**src/rtl/mips_pkg.sv**
```systemverilog
// mips_pkg: shared definitions for the multicycle MIPS control path.
// Opcode constants, main-controller state encoding, ALUOp encodings (also
// consumed by the ALU control unit), ALUSrcB / PCSource mux encodings, and
// the control-vector struct produced by the output decoder.
package mips_pkg;

    localparam logic [5:0] OP_R    = 6'b000000;
    localparam logic [5:0] OP_LW   = 6'b100011;
    localparam logic [5:0] OP_SW   = 6'b101011;
    localparam logic [5:0] OP_BEQ  = 6'b000100;
    localparam logic [5:0] OP_J    = 6'b000010;
    localparam logic [5:0] OP_ADDI = 6'b001000;

    typedef enum logic [3:0] {
        S_FETCH  = 4'd0,
        S_DECODE = 4'd1,
        S_MEMADR = 4'd2,
        S_MEMRD  = 4'd3,
        S_MEMWB  = 4'd4,
        S_MEMWR  = 4'd5,
        S_EXEC   = 4'd6,
        S_ALUWB  = 4'd7,
        S_BRANCH = 4'd8,
        S_JUMP   = 4'd9,
        S_ADDIEX = 4'd10,
        S_ADDIWB = 4'd11
    } state_t;

    localparam logic [1:0] ALUOP_ADD   = 2'b00;
    localparam logic [1:0] ALUOP_SUB   = 2'b01;
    localparam logic [1:0] ALUOP_FUNCT = 2'b10;

    localparam logic [1:0] SRCB_B     = 2'b00;
    localparam logic [1:0] SRCB_FOUR  = 2'b01;
    localparam logic [1:0] SRCB_IMM   = 2'b10;
    localparam logic [1:0] SRCB_IMMSH = 2'b11;

    localparam logic [1:0] PCSRC_ALU    = 2'b00;
    localparam logic [1:0] PCSRC_ALUOUT = 2'b01;
    localparam logic [1:0] PCSRC_JUMP   = 2'b10;

    typedef struct packed {
        logic       iord;
        logic       memread;
        logic       memwrite;
        logic       irwrite;
        logic       regdst;
        logic       memtoreg;
        logic       regwrite;
        logic       alusrca;
        logic [1:0] alusrcb;
        logic [1:0] aluop;
        logic [1:0] pcsource;
        logic       pcwrite;
        logic       pcwritecond;
        logic       illegal;
        logic       retire;
    } ctrl_t;

    function automatic logic is_known_op(input logic [5:0] op);
        return (op == OP_R) || (op == OP_LW) || (op == OP_SW) ||
               (op == OP_BEQ) || (op == OP_J) || (op == OP_ADDI);
    endfunction

endpackage

```
**src/rtl/mips_cu_outdec.sv**
```systemverilog
// mips_cu_outdec: combinational state -> control-vector decode.
//   state     in   current controller state
//   mem_ready in   memory handshake (only looked at in FETCH / MEMWR)
//   opcode    in   IR opcode (only looked at in DECODE, for illegal)
//   ctrl      out  full datapath control vector incl. illegal / retire
module mips_cu_outdec
    import mips_pkg::*;
(
    input  state_t     state,
    input  logic       mem_ready,
    input  logic [5:0] opcode,
    output ctrl_t      ctrl
);

    always_comb begin
        ctrl = '0;
        case (state)
            S_FETCH: begin
                ctrl.memread  = 1'b1;
                ctrl.alusrcb  = SRCB_FOUR;
                ctrl.aluop    = ALUOP_ADD;
                ctrl.pcsource = PCSRC_ALU;
                // IR and PC+4 commit only when the fetch read completes
                ctrl.irwrite  = mem_ready;
                ctrl.pcwrite  = mem_ready;
            end
            S_DECODE: begin
                // speculative branch target: PC + (imm << 2)
                ctrl.alusrcb  = SRCB_IMMSH;
                ctrl.aluop    = ALUOP_ADD;
                ctrl.illegal  = ~is_known_op(opcode);
            end
            S_MEMADR, S_ADDIEX: begin
                ctrl.alusrca  = 1'b1;
                ctrl.alusrcb  = SRCB_IMM;
                ctrl.aluop    = ALUOP_ADD;
            end
            S_MEMRD: begin
                ctrl.iord     = 1'b1;
                ctrl.memread  = 1'b1;
            end
            S_MEMWB: begin
                ctrl.regwrite = 1'b1;
                ctrl.memtoreg = 1'b1;
                ctrl.retire   = 1'b1;
            end
            S_MEMWR: begin
                ctrl.iord     = 1'b1;
                ctrl.memwrite = 1'b1;
                ctrl.retire   = mem_ready;
            end
            S_EXEC: begin
                ctrl.alusrca  = 1'b1;
                ctrl.alusrcb  = SRCB_B;
                ctrl.aluop    = ALUOP_FUNCT;
            end
            S_ALUWB: begin
                ctrl.regwrite = 1'b1;
                ctrl.regdst   = 1'b1;
                ctrl.retire   = 1'b1;
            end
            S_BRANCH: begin
                ctrl.alusrca     = 1'b1;
                ctrl.alusrcb     = SRCB_B;
                ctrl.aluop       = ALUOP_SUB;
                ctrl.pcwritecond = 1'b1;
                ctrl.pcsource    = PCSRC_ALUOUT;
                ctrl.retire      = 1'b1;
            end
            S_JUMP: begin
                ctrl.pcwrite  = 1'b1;
                ctrl.pcsource = PCSRC_JUMP;
                ctrl.retire   = 1'b1;
            end
            S_ADDIWB: begin
                ctrl.regwrite = 1'b1;
                ctrl.retire   = 1'b1;
            end
            default: ctrl = '0;
        endcase
    end

endmodule

```
**src/rtl/mips_main_cu.sv**
```systemverilog
// mips_main_cu: multicycle MIPS main control unit.
//   clk, rst          clock / async active-high reset
//   opcode            IR[31:26], valid from DECODE on
//   mem_ready         memory completes the current access this cycle
//   IorD..PCWriteCond datapath enables and mux selects
//   illegal           one-cycle pulse in DECODE for an unknown opcode
//   retire            one-cycle pulse in the last cycle of an instruction
//   retire_count      wrapping count of retired instructions
module mips_main_cu
    import mips_pkg::*;
#(
    parameter int CNT_W = 32
) (
    input  logic             clk,
    input  logic             rst,
    input  logic [5:0]       opcode,
    input  logic             mem_ready,
    output logic             IorD,
    output logic             MemRead,
    output logic             MemWrite,
    output logic             IRWrite,
    output logic             RegDst,
    output logic             MemtoReg,
    output logic             RegWrite,
    output logic             ALUSrcA,
    output logic [1:0]       ALUSrcB,
    output logic [1:0]       ALUOp,
    output logic [1:0]       PCSource,
    output logic             PCWrite,
    output logic             PCWriteCond,
    output logic             illegal,
    output logic             retire,
    output logic [CNT_W-1:0] retire_count
);

    state_t state, state_nxt;
    ctrl_t  ctrl;

    always_ff @(posedge clk or posedge rst) begin
        if (rst) state <= S_FETCH;
        else     state <= state_nxt;
    end

    always_comb begin
        state_nxt = state;
        case (state)
            S_FETCH:  if (mem_ready) state_nxt = S_DECODE;
            S_DECODE: begin
                case (opcode)
                    OP_R:         state_nxt = S_EXEC;
                    OP_LW, OP_SW: state_nxt = S_MEMADR;
                    OP_BEQ:       state_nxt = S_BRANCH;
                    OP_J:         state_nxt = S_JUMP;
                    OP_ADDI:      state_nxt = S_ADDIEX;
                    default:      state_nxt = S_FETCH;
                endcase
            end
            S_MEMADR: state_nxt = (opcode == OP_SW) ? S_MEMWR : S_MEMRD;
            S_MEMRD:  if (mem_ready) state_nxt = S_MEMWB;
            S_MEMWR:  if (mem_ready) state_nxt = S_FETCH;
            S_EXEC:   state_nxt = S_ALUWB;
            S_ADDIEX: state_nxt = S_ADDIWB;
            S_MEMWB, S_ALUWB, S_BRANCH, S_JUMP, S_ADDIWB: state_nxt = S_FETCH;
            default:  state_nxt = S_FETCH;
        endcase
    end

    mips_cu_outdec u_outdec (
        .state     (state),
        .mem_ready (mem_ready),
        .opcode    (opcode),
        .ctrl      (ctrl)
    );

    assign IorD        = ctrl.iord;
    assign MemRead     = ctrl.memread;
    assign MemWrite    = ctrl.memwrite;
    assign IRWrite     = ctrl.irwrite;
    assign RegDst      = ctrl.regdst;
    assign MemtoReg    = ctrl.memtoreg;
    assign RegWrite    = ctrl.regwrite;
    assign ALUSrcA     = ctrl.alusrca;
    assign ALUSrcB     = ctrl.alusrcb;
    assign ALUOp       = ctrl.aluop;
    assign PCSource    = ctrl.pcsource;
    assign PCWrite     = ctrl.pcwrite;
    assign PCWriteCond = ctrl.pcwritecond;
    assign illegal     = ctrl.illegal;
    assign retire      = ctrl.retire;

    always_ff @(posedge clk or posedge rst) begin
        if (rst)         retire_count <= '0;
        else if (retire) retire_count <= retire_count + 1'b1;
    end

endmodule

```
**config.mk**
```make
export PLATFORM = ihp-sg13g2
export DESIGN_NAME = mips_main_cu
export DESIGN_NICKNAME = d
export VERILOG_FILES = /design/src/rtl/mips_pkg.sv /design/src/rtl/mips_cu_outdec.sv /design/src/rtl/mips_main_cu.sv
export SDC_FILE = /design/constraint.sdc
export NUM_CORES = 1
export LEC_CHECK = 0
export BUFFER_PORTS_ARGS = -buffer_cell sg13g2_buf_4
export CORE_ASPECT_RATIO = 2
export CORE_MARGIN = 18
export CORE_UTILIZATION = 40
export DETAILED_ROUTE_END_ITERATION = 8
export HOLD_SLACK_MARGIN = 0.02
export SETUP_SLACK_MARGIN = 0.5
export SLEW_MARGIN = 10
export SYNTH_ARGS = -nofsm -noshare
export SYNTH_HDL_FRONTEND = slang
export SYNTH_HIERARCHICAL = 1
export SYNTH_SLANG_ARGS = --single-unit
```
**constraint.sdc**
```tcl
create_clock -name clk -period 4.07 [get_ports clk]
set_input_delay 0.2035 -clock clk [delete_from_list [all_inputs] [get_ports clk]]
set_output_delay 0.2035 -clock clk [all_outputs]
set_load 0.005 [all_outputs]
```
==> parameters.txt, run 1 <==
Parameter                              Value

Outcome
  Status ... complete, no violations

Setup path
  Path depth of the worst reg2reg path ... 9
  Gate family responsible for the most delay along the worst path ... simple AND/OR/NAND/NOR gates
  Slowest library cell on the worst path ... sg13g2_nor4_2
  Required time at the worst-slack endpoint ... 4.17 ns
  Cells traversed along the worst timing path ... buf_1 > nand2b_2 > o21ai_1 > a21oi_1 > nand4_1 > nor4_2 > nand3_1 > nor3_1 > xor2_1
  Nature of the critical path endpoint ... register
  Critical path type ... register to register
  Start of the worst register-to-register path ... state[1]
  Startpoint Class ... register
  Critical path peak fanout ... 8
  Arrival time worst endpoint ... 2.39 ns
  Worst path bufs/invs ... 1
  Number of stages on the worst setup path ... 9
  Largest stage delay, worst path ... 0.40 ns
  Timing startpoint of the critical path ... state[1]

Route
  Post-route ant nets ... 0
  Total wirelength of the detailed-routed design ... between 7000 and 8000 um
  DR pass1 iterations ... 4
  Metal4 WL post-DR ... 216 um
  DR WL/cell ... 24.7 um
  Detailed-routing wirelength on Metal2 ... 4290 um
  DRC viols ... 0
  Routed Metal3 length ... 2560 um
  DRT iter0 DRCs ... 95
  Vias after detailed routing ... approximately 1600
  DR vias/cell ... 5.65

Global route
  Largest net degree at the start of global routing ... 9
  Number of antenna violations at the first check in global routing ... 0
  Global-route wire length before repair ... 11300 um
  Total overflow reported by the global router ... 0
  Number of global-route vias before repair ... about 1700
  GRT Resource Usage Total ... 6.01%

Placement
  I/O Buffers ... a little under 60
  Cells after DPL ... 273
  Detail Placement HPWL ... between 5000 and 6000 um
  Final GP Congestion ... 0.496
  Post-Place Worst Slack ... around 1.8 ns

STA
  Pins over their slew limit ... 0
  Max frequency ... approximately 440 MHz
  Pins over their fanout limit ... 0
  Maximum clock skew at final layout ... between 0.002 and 0.0025 ns
  Final period demand of the worst path ... about 2.3 ns
  Unrepaired setup endpoints after global routing ... no
  Worst Setup Slack, final ... 1.78 ns
  Transition time of the tightest slew-check pin ... 0.369 ns
  Number of endpoints with negative hold slack in the final report ... 0
  Tcrit/Tclk final ... 56.2%
  Final-report setup violation count ... 0
  Max-slew headroom ... 85.3%
  Worst hold slack after final layout ... 0.213 ns
  Setup_tns ... 0 ns

Clock network
  TritonCTS clock tree ... built
  Clock buffer depth ... 2
  Register clock-pin slew on the reported worst setup and hold paths ... 0.04 ns
  Number of H-tree levels ... 3
  Clock buffers created by TritonCTS ... 9
  Root buf cell ... sg13g2_buf_4
  Post-cts resize count ... 0
  Clock Sink Count ... 36
  Source-to-sink clock delay at the later pin of the worst-skew pair ... 0.22 ns
  Number of buffers inserted by hold repair at cts ... 0
  Post-CTS setup buffer count ... 0

Cells and area
  Post-layout nets ... 293
  Most common library cell in the layout ignoring fill and taps ... sg13g2_buf_4
  Relative area change from synthesis to final layout ... 26.5%
  Most used cells in the layout excluding fill and tap cells ... 67 x sg13g2_buf_4, 36 x sg13g2_dfrbpq_1, 22 x sg13g2_xnor2_1
  N_diodes ... 0
  Number of fillers in the final layout ... 511
  Filler-free cell count of the finished design ... 286
  Proportion of layout cells with a drive suffix above 1 ... approximately a quarter

Floorplan
  Tapcells inserted ... 0
  Row cnt ... 35
  Die area ... about 18000 um2
  IO Count ... 59
  Y dimension of the die ... approximately 170 um
  Core box area ... slightly below 9000 um2
  Width of the die ... 103 um
  Starting density of the core ... around 41%

Logic synthesis
  Average cell area after synthesis ... 17.0 um2
  Synth Warn # ... 4
  Post-synthesis cell type with the largest combined area ... sg13g2_dfrbpq_1
  Top cell type's share of synthesized area ... 49.1%
  Top area cells in the synthesized netlist ... sg13g2_dfrbpq_1 49%, sg13g2_xnor2_1 8.9%, sg13g2_xor2_1 4.9%
  Compound-Gate Fraction of Synth Area ... 6.52%
  Area fraction in and, or, nand and nor cells after synthesis ... about a quarter
  Number of distinct library cell variants in the gate-level netlist after synthesis ... 30
  Largest family of logic cells by synthesized area ... simple AND/OR/NAND/NOR gates
  Number of nets produced by synthesis ... 220
  Synth Register Bits ... 36
  Cell count after synthesis ... 211
  Part of the Yosys area used for sequential elements ... roughly half
  Synthesized-area fraction occupied by xor and xnor cells ... between 10% and 20%
  Multiplexer area fraction after synthesis ... 1.01%
  Post-Syn Area ... 3590 um2

Pwr
  Total power ... 941 uW
  Leakage power ... 295 nW
  Max rail drop VDD ... 1.48 mV
  Power Dens Cells ... 207 nW/um2

Min path
  Hold Path Depth ... 3
  Critical hold path startpoint ... opcode[1]
  HP Class ... primary input to register

Job
  Number of max-cap violations ... 0
[synthesized netlist by cell type, drive strengths merged]
cell type and number:
or4 1, o21ai 10, dfrbpq 36, a21o 2
nor4 5, nand4 11, xor2 12, and3 2
a21oi 10, buf 7, nor3 12, nand2 22
nand2b 5, nor2 18, nand3 10, inv 14
nand3b 1, or2 2, a22oi 2, xnor2 22
mux2 2, and2 5
[cells by family (layout without fill, tap and decap cells)]
| family | count (synthesis) | in the layout |
|---|---|---|
| buf+inv | 21 | 96 |
| simple gates | 94 | 94 |
| compound gates | 24 | 24 |
| mux | 2 | 2 |
| xor+xnor | 34 | 34 |
| flops | 36 | 36 |
[sequential cells by signal (all words and copies together) (netlist names)]
signal / cells
retire_count: 32
state: 4
[through the flow]
| stage | util, % | cell area [um2] |
|---|---|---|
| global placement | 49.7 | 4390 |
| CTS | 51.5 | 4540 |
| floorplan | - | 3590 |
| detailed placement | 49.7 | 4390 |
| global route | 51.5 | 4540 |
| finish | 51.5 | 4540 |
[final cells by class]
cell class,instances,area [um2],area share [%]
inverter,14,88.9,1.96
clock inverter,4,21.8,0.479
multi-input combinational,154,1620,35.6
clock buffer,9,131,2.88
sequential,36,1760,38.8
timing repair buffer,69,922,20.3
[metal layers]
layer	up-vias	track usage, %	share of wire, %
Metal2	700	17.7	61
Metal5	-	0	0
Metal1	889	-	-
Metal3	26	7.49	36
Metal4	0	0.368	3.1
[worst reg2reg max path, stage by stage (launching register included)]
cell and delay [ns]:
sg13g2_dfrbpq_1 0.18, sg13g2_buf_1 0.15, sg13g2_nand2b_2 0.16, sg13g2_o21ai_1 0.07, sg13g2_a21oi_1 0.21, sg13g2_nand4_1 0.32, sg13g2_nor4_2 0.40, sg13g2_nand3_1 0.36
sg13g2_nor3_1 0.18, sg13g2_xor2_1 0.13
[power breakdown]
group | total [mW] | switching [mW] | internal, mW
combinational | 0.240 | 0.114 | 0.126
sequential | 0.535 | 0.0216 | 0.513
clock | 0.165 | 0.0814 | 0.0838
total | 0.941 | 0.217 | 0.723
[worst paths after layout]
path / end / slack (ns)
max in group asynchronous: retire_count[29] / 3.45
min reg2reg: retire_count[31] / 0.29
max reg2reg: retire_count[25] / 1.78
min in group asynchronous: retire_count[25] / 0.33
max: retire_count[25] / 1.78
min: state[0] / 0.21
Power figures use the tool's default switching activity.
==> run 2: changes to the inputs <==
--- a/config.mk
+++ b/config.mk
@@ -11,6 +11,7 @@
 export CORE_UTILIZATION = 40
 export DETAILED_ROUTE_END_ITERATION = 8
 export HOLD_SLACK_MARGIN = 0.02
+export PLACE_DENSITY = 0.66
 export SETUP_SLACK_MARGIN = 0.5
 export SLEW_MARGIN = 10
 export SYNTH_ARGS = -nofsm -noshare
==> constraint.sdc (replaced) <==
create_clock -name clk -period 2 [get_ports clk]
set_input_delay 0.1 -clock clk [delete_from_list [all_inputs] [get_ports clk]]
set_output_delay 0.1 -clock clk [all_outputs]
set_load 0.005 [all_outputs]
==> parameters.txt, run 2 (synthesized netlist as in run 1, its figures left out) <==
Parameter                              Value

Setup path
  Critical register-to-register path endpoint ... retire_count[25]
  Critical path type ... register to register
  Termination of the worst setup path ... retire_count[25]
  Start of the worst register-to-register path ... state[1]
  Path depth of the worst reg2reg path ... 11 (+2)
  Startpoint Class ... register
  FF-to-FF setup slack ... 0.54 ns (-1.24 ns)
  Arrival time worst endpoint ... 1.56 ns (-0.83 ns)
  Nature of the critical path endpoint ... register
  Timing startpoint of the critical path ... state[1]
  Critical path peak fanout ... 6 (-2)
  Required time at the worst-slack endpoint ... 2.10 ns (-2.07 ns)

Clock network
  Clock buffers created by TritonCTS ... 9 (unchanged)
  Number of buffers inserted by hold repair at cts ... 0 (unchanged)
  Number of H-tree levels ... 3 (unchanged)
  Source-to-sink clock delay at the later pin of the worst-skew pair ... 0.22 ns (about the same)
  TritonCTS clock tree ... built
  Clock buffer depth ... 2 (unchanged)
  Root buf cell ... sg13g2_buf_4
  Clock Sink Count ... 36 (unchanged)
  Register clock-pin slew on the reported worst setup and hold paths ... 0.04 ns (about the same)

Cells and area
  Register ranked first by flip-flop count ... retire_count
  Post-layout nets ... 308 (+5.1%)
  Multi-input combinational cell area ... 1680 um2 (+3.8%)
  Number of flip-flops in the largest register ... 32 (unchanged)
  Filler-free cell count of the finished design ... 304 (+6.3%)
  Number of fillers in the final layout ... 532 (+4.1%)
  N_diodes ... 0 (unchanged)
  Finished Cell Area ... 4760 um2 (+4.8%)
  Most used cells in the layout excluding fill and tap cells ... 68 x sg13g2_buf_4, 33 x sg13g2_dfrbpq_1, 23 x sg13g2_buf_1
  Largest registers ... retire_count x32, state x4
  Relative area change from synthesis to final layout ... 32.5%
  Proportion of layout cells with a drive suffix above 1 ... 31.3% (+5.7 points)
  Most common library cell in the layout ignoring fill and taps ... sg13g2_buf_4
  FF/Latch Area ... 1770 um2 (+0.31%)

STA
  Maximum clock skew at final layout ... 0.00493 ns (+0.00286 ns)
  Worst Setup Slack, final ... 0.539 ns (-1.24 ns)
  Pins over their slew limit ... 0 (unchanged)
  Pins over their fanout limit ... 0 (unchanged)
  Final-report setup violation count ... 0 (unchanged)
  Setup_tns ... 0 ns (unchanged)
  Transition time of the tightest slew-check pin ... 0.259 ns (-0.110 ns)
  Final period demand of the worst path ... 1.46 ns (-0.827 ns)
  Unrepaired setup endpoints after global routing ... yes
  Max frequency ... 684 MHz (+57%)
  Max-slew headroom ... 89.7% (+4.4 points)
  Tcrit/Tclk final ... 73.0% (+17 points)
  Number of endpoints with negative hold slack in the final report ... 0 (unchanged)

Placement
  Detail Placement HPWL ... 5610 um (-2.2%)
  Cell area after placement ... 4440 um2 (+1.1%)
  I/O Buffers ... 58 (unchanged)
  Cells after DPL ... 275 (+0.73%)
  Final GP Congestion ... 0.487 (-1.8%)
  Post-Place Worst Slack ... 0.117 ns (-1.68 ns)

Floorplan
  Tapcells inserted ... 0 (unchanged)
  Width of the die ... 103 um (unchanged)
  Starting density of the core ... 40.7% (unchanged)
  Row cnt ... 35 (unchanged)
  Die area ... 17500 um2 (unchanged)
  Core box area ... 8830 um2 (unchanged)
  Y dimension of the die ... 170 um (unchanged)
  IO Count ... 59 (unchanged)

Global route
  Number of antenna violations at the first check in global routing ... 0 (unchanged)
  Global-route wire length before repair ... 11400 um (+0.89%)
  Number of global-route vias before repair ... 1706 (+2.2%)
  GRT Resource Usage Total ... 6.10% (+0.084 points)
  Largest net degree at the start of global routing ... 9 (unchanged)
  Total overflow reported by the global router ... 0 (unchanged)

Pwr
  Total power ... 1.97 mW (+110%)
  Max rail drop VDD ... 6.51 mV (+340%)
  Power Dens Cells ... 414 nW/um2 (+100%)
  Leakage power ... 277 nW (-6.1%)

Outcome
  Status ... complete, no violations

Min path
  HP Class ... primary input to register
  Critical hold path startpoint ... opcode[1]

Route
  DR pass1 iterations ... 4 (unchanged)
  Vias after detailed routing ... 1748 (+8.2%)
  Total wirelength of the detailed-routed design ... 7210 um (+1.9%)
  DRT iter0 DRCs ... 88 (-7.4%)
  Post-route ant nets ... 0 (unchanged)
  DRC viols ... 0 (unchanged)
  DR vias/cell ... 5.75 (+1.8%)
  DR WL/cell ... 23.7 um (-4.1%)

Job
  Number of max-cap violations ... 0 (unchanged)
## run 2: cell types whose count changed in the layout (fill, tap and decap cells not counted), sizes merged
cell	previous run	this run
buf	78	96
## run 2: layer usage
layer / wire length, um / vias to the layer above / track usage [%]
Metal5: 0 / - / 0
Metal4: 320 / 0 / 0.170
Metal3: 2540 / 49 / 7.45
Metal2: 4350 / 776 / 18.4
Metal1: - / 923 / -
## run 2: where the power goes
part           switching (mW)  internal, mW
clock network           0.171         0.187
registers              0.0434          1.05
logic                   0.251         0.267
total                   0.465          1.50
## run 2: final cells by class
type	instances	area share, %
Sequential cell	36	37.2
Multi-Input combinational cell	154	35.3
Timing Repair Buffer	84	22.0
Clock buffer	12	3.20
Inverter	14	1.91
Clock inverter	4	0.457
## run 2: repair_timing
action,in CTS,in global routing
gates resized for setup,5,7
pin swaps,8,2
setup buffers,13,0
setup endpoints to repair,24,20
## run 2: worst min path at each step
stage                             to  slack [ns]  cells after the start
finish                      state[2]        0.11                      4
floorplan                   state[2]        0.22                      3
global placement    retire_count[31]        0.28                      1
CTS                         state[2]         0.1                      4
global route                state[2]         0.1                      4
detailed placement  retire_count[31]        0.28                      1
## run 2: per-stage QoR
stage | utilization (%) | hold slack (ns)
final | 53.9 | 0.110
after global routing | 53.9 | 0.0965
after CTS | 53.6 | 0.0978
after detailed placement | 50.3 | 0.276
after global placement | 50.3 | 0.275
after floorplan | - | 0.225
## run 2: critical path, cell delays in order, from the launching register on
cell	delay [ns]
sg13g2_dfrbpq_2	0.21
sg13g2_nand2b_2	0.09
sg13g2_o21ai_1	0.08
sg13g2_a21oi_2	0.09
sg13g2_nand4_1	0.11
sg13g2_buf_2	0.11
sg13g2_nor4_2	0.12
sg13g2_buf_2	0.12
sg13g2_nand3_1	0.09
sg13g2_buf_4	0.10
sg13g2_nor3_2	0.10
sg13g2_xor2_1	0.11
==> run 3: changes to the inputs <==
==> constraint.sdc (replaced) <==
create_clock -name clk -period 1.17 [get_ports clk]
set_input_delay 0.0585 -clock clk [delete_from_list [all_inputs] [get_ports clk]]
set_output_delay 0.0585 -clock clk [all_outputs]
set_load 0.005 [all_outputs]
==> parameters.txt, run 3 (synthesized netlist as in run 1, its figures left out) <==
Parameter                              Value

Outcome
  Status ... finished, violations left
  Violated checks ... setup timing

Route
  Vias after detailed routing ... 1923 (+10%)
  DRT iter0 DRCs ... 104 (+18%)
  DR WL/cell ... 23.1 um (-2.5%)
  DRC viols ... 0 (unchanged)
  DR pass1 iterations ... 4 (unchanged)
  DR vias/cell ... 5.33 (-7.4%)
  Total wirelength of the detailed-routed design ... 8350 um (+16%)
  Post-route ant nets ... 0 (unchanged)

STA
  Maximum clock skew at final layout ... 0.00594 ns (+0.00101 ns)
  Worst Setup Slack, final ... -0.226 ns (-0.765 ns)
  Max-slew headroom ... 91.1% (+1.4 points)
  Pins over their fanout limit ... 0 (unchanged)
  Final-report setup violation count ... 27 (+27)
  Worst hold slack after final layout ... 0.0685 ns (-0.0410 ns)
  Pins over their slew limit ... 0 (unchanged)
  Number of endpoints with negative hold slack in the final report ... 0 (unchanged)
  Max frequency ... 716 MHz (+4.7%)
  Final period demand of the worst path ... 1.40 ns (-0.0652 ns)
  Transition time of the tightest slew-check pin ... 0.224 ns (-0.0344 ns)
  Tcrit/Tclk final ... 119% (+46 points)
  Unrepaired setup endpoints after global routing ... yes

Floorplan
  Core box area ... 8830 um2 (unchanged)
  IO Count ... 59 (unchanged)
  Tapcells inserted ... 0 (unchanged)
  Width of the die ... 103 um (unchanged)
  Y dimension of the die ... 170 um (unchanged)
  Starting density of the core ... 40.7% (unchanged)
  Row cnt ... 35 (unchanged)
  Die area ... 17500 um2 (unchanged)

Cells and area
  End-of-flow core utilization ... 67.5% (+14 points)
  Most used cells in the layout excluding fill and tap cells ... 63 x sg13g2_buf_4, 39 x sg13g2_buf_1, 30 x sg13g2_buf_8
  N_diodes ... 0 (unchanged)
  Most common library cell in the layout ignoring fill and taps ... sg13g2_buf_4
  Proportion of layout cells with a drive suffix above 1 ... 49.0% (+18 points)
  Largest registers ... retire_count x32, state x4
  Post-layout nets ... 365 (+19%)
  Relative area change from synthesis to final layout ... 65.9%
  Number of flip-flops in the largest register ... 32 (unchanged)
  Register ranked first by flip-flop count ... retire_count

Global route
  Largest net degree at the start of global routing ... 9 (unchanged)
  Number of antenna violations at the first check in global routing ... 0 (unchanged)
  Global routing usage on Metal3 ... 7.80% (+0.35 points)
  Number of global-route vias before repair ... 1875 (+9.9%)
  Total overflow reported by the global router ... 0 (unchanged)
  GRT Resource Usage Total ... 6.51% (+0.41 points)
  GRT Metal4 Usage ... 0.198% (+0.028 points)
  Global routing Metal2 resource utilization ... 19.8% (+1.4 points)
  Global routing's busiest layer ... Metal2
  Global-route wire length before repair ... 12400 um (+9.1%)

Setup path
  Worst path bufs/invs ... 2 (-1)
  Required time at the worst-slack endpoint ... 1.27 ns (-0.83 ns)
  Critical path type ... register to register
  Largest stage delay, worst path ... 0.20 ns (about the same)
  Gate family responsible for the most delay along the worst path ... simple AND/OR/NAND/NOR gates
  Arrival time worst endpoint ... 1.49 ns (-0.07 ns)
  Slowest library cell on the worst path ... sg13g2_dfrbpq_2
  Critical path peak fanout ... 6 (unchanged)
  Nature of the critical path endpoint ... register
  Startpoint Class ... register
  Cells traversed along the worst timing path ... nand2b_2 > o21ai_1 > a21oi_2 > nand4_1 > nor4_2 > buf_2 > nand3_1 > buf_4 > nor3_2 > xor2_1

Clock network
  Register clock-pin slew on the reported worst setup and hold paths ... 0.04 ns (about the same)
  TritonCTS clock tree ... built
  Number of H-tree levels ... 3 (unchanged)
  Root buf cell ... sg13g2_buf_4
  Clock buffers created by TritonCTS ... 9 (unchanged)
  Clock buffer depth ... 2 (unchanged)
  Source-to-sink clock delay at the later pin of the worst-skew pair ... 0.22 ns (about the same)
  Clock Sink Count ... 36 (unchanged)

Placement
  I/O Buffers ... 58 (unchanged)
  Post-Place Worst Slack ... -0.230 ns (-0.347 ns)
  Detail Placement HPWL ... 6000 um (+6.9%)
  Final GP Congestion ... 0.499 (+2.4%)

Pwr
  Max rail drop VDD ... 12.1 mV (+86%)
  Power Dens Cells ... 644 nW/um2 (+56%)
  Leakage power ... 237 nW (-14%)

Job
  Number of max-cap violations ... 0 (unchanged)

Min path
  HP Class ... primary input to register
==> run 3: cell types whose count changed in the layout (fill, tap and decap cells not counted), moves of 12 or more <==
cell / delta
sg13g2_dfrbpq_1: -14
sg13g2_buf_8: +30
sg13g2_buf_1: +16
sg13g2_dfrbpq_2: +14
sg13g2_buf_2: +12
==> run 3: cell type report <==
cell class / count / area [um2]
Fill cell: 440 / 2870
Timing Repair Buffer: 141 / 2090
Multi-Input combinational cell: 154 / 1810
Sequential cell: 36 / 1790
Clock buffer: 12 / 152
Inverter: 14 / 94.3
Clock inverter: 4 / 21.8
==> run 3: power breakdown <==
group          internal (mW)  total [mW]  switching, mW
sequential              1.80        1.84         0.0413
clock                  0.321       0.611          0.290
combinational          0.804        1.39          0.583
total                   2.92        3.84          0.914
==> run 3: per-stage QoR <==
stage	instances	total power [mW]	cell area (um2)	TNS [ns]
floorplan	211	2.38	3650	-10.59
global placement	312	2.80	4750	-2.77
detailed placement	312	2.81	4750	-4.18
CTS	347	3.73	5540	-3.67
global route	361	4.00	5960	-7.70
finish	361	3.84	5960	-4.25
==> run 3: worst register-to-register path: stages, from the launching register on <==
cell and delay [ns]:
sg13g2_dfrbpq_2 0.20, sg13g2_nand2b_2 0.09, sg13g2_o21ai_1 0.07, sg13g2_a21oi_2 0.07, sg13g2_nand4_1 0.18, sg13g2_nor4_2 0.13
sg13g2_buf_2 0.14, sg13g2_nand3_1 0.08, sg13g2_buf_4 0.11, sg13g2_nor3_2 0.09, sg13g2_xor2_1 0.11
==> run 3: timing repair <==
item / in CTS / in global routing
setup endpoints to repair: 73 / 75
resized for setup: 80 / 48
pin swaps: 16 / 16
setup buffers: 19 / 14
hold buffers: 0 / 0
==> run 3: worst paths after layout <==
path | from | endpoint | slack (ns) | cells after the start
worst max-delay path | state[1] | retire_count[25] | -0.23 | 10
worst min-delay path | opcode[1] | state[0] | 0.07 | 3
worst max register to register | state[1] | retire_count[25] | -0.23 | 10
worst min register to register | retire_count[31] | retire_count[31] | 0.29 | 1
max in group asynchronous | rst | retire_count[13] | 0.78 | 3
min in group asynchronous | rst | retire_count[4] | 0.09 | 2
==> run 3: layer usage <==
layer   vias to the layer above  routed length, um
Metal1                     1039                  -
Metal3                       37               2760
Metal5                        -                  0
Metal4                        0                195
Metal2                      847               5390
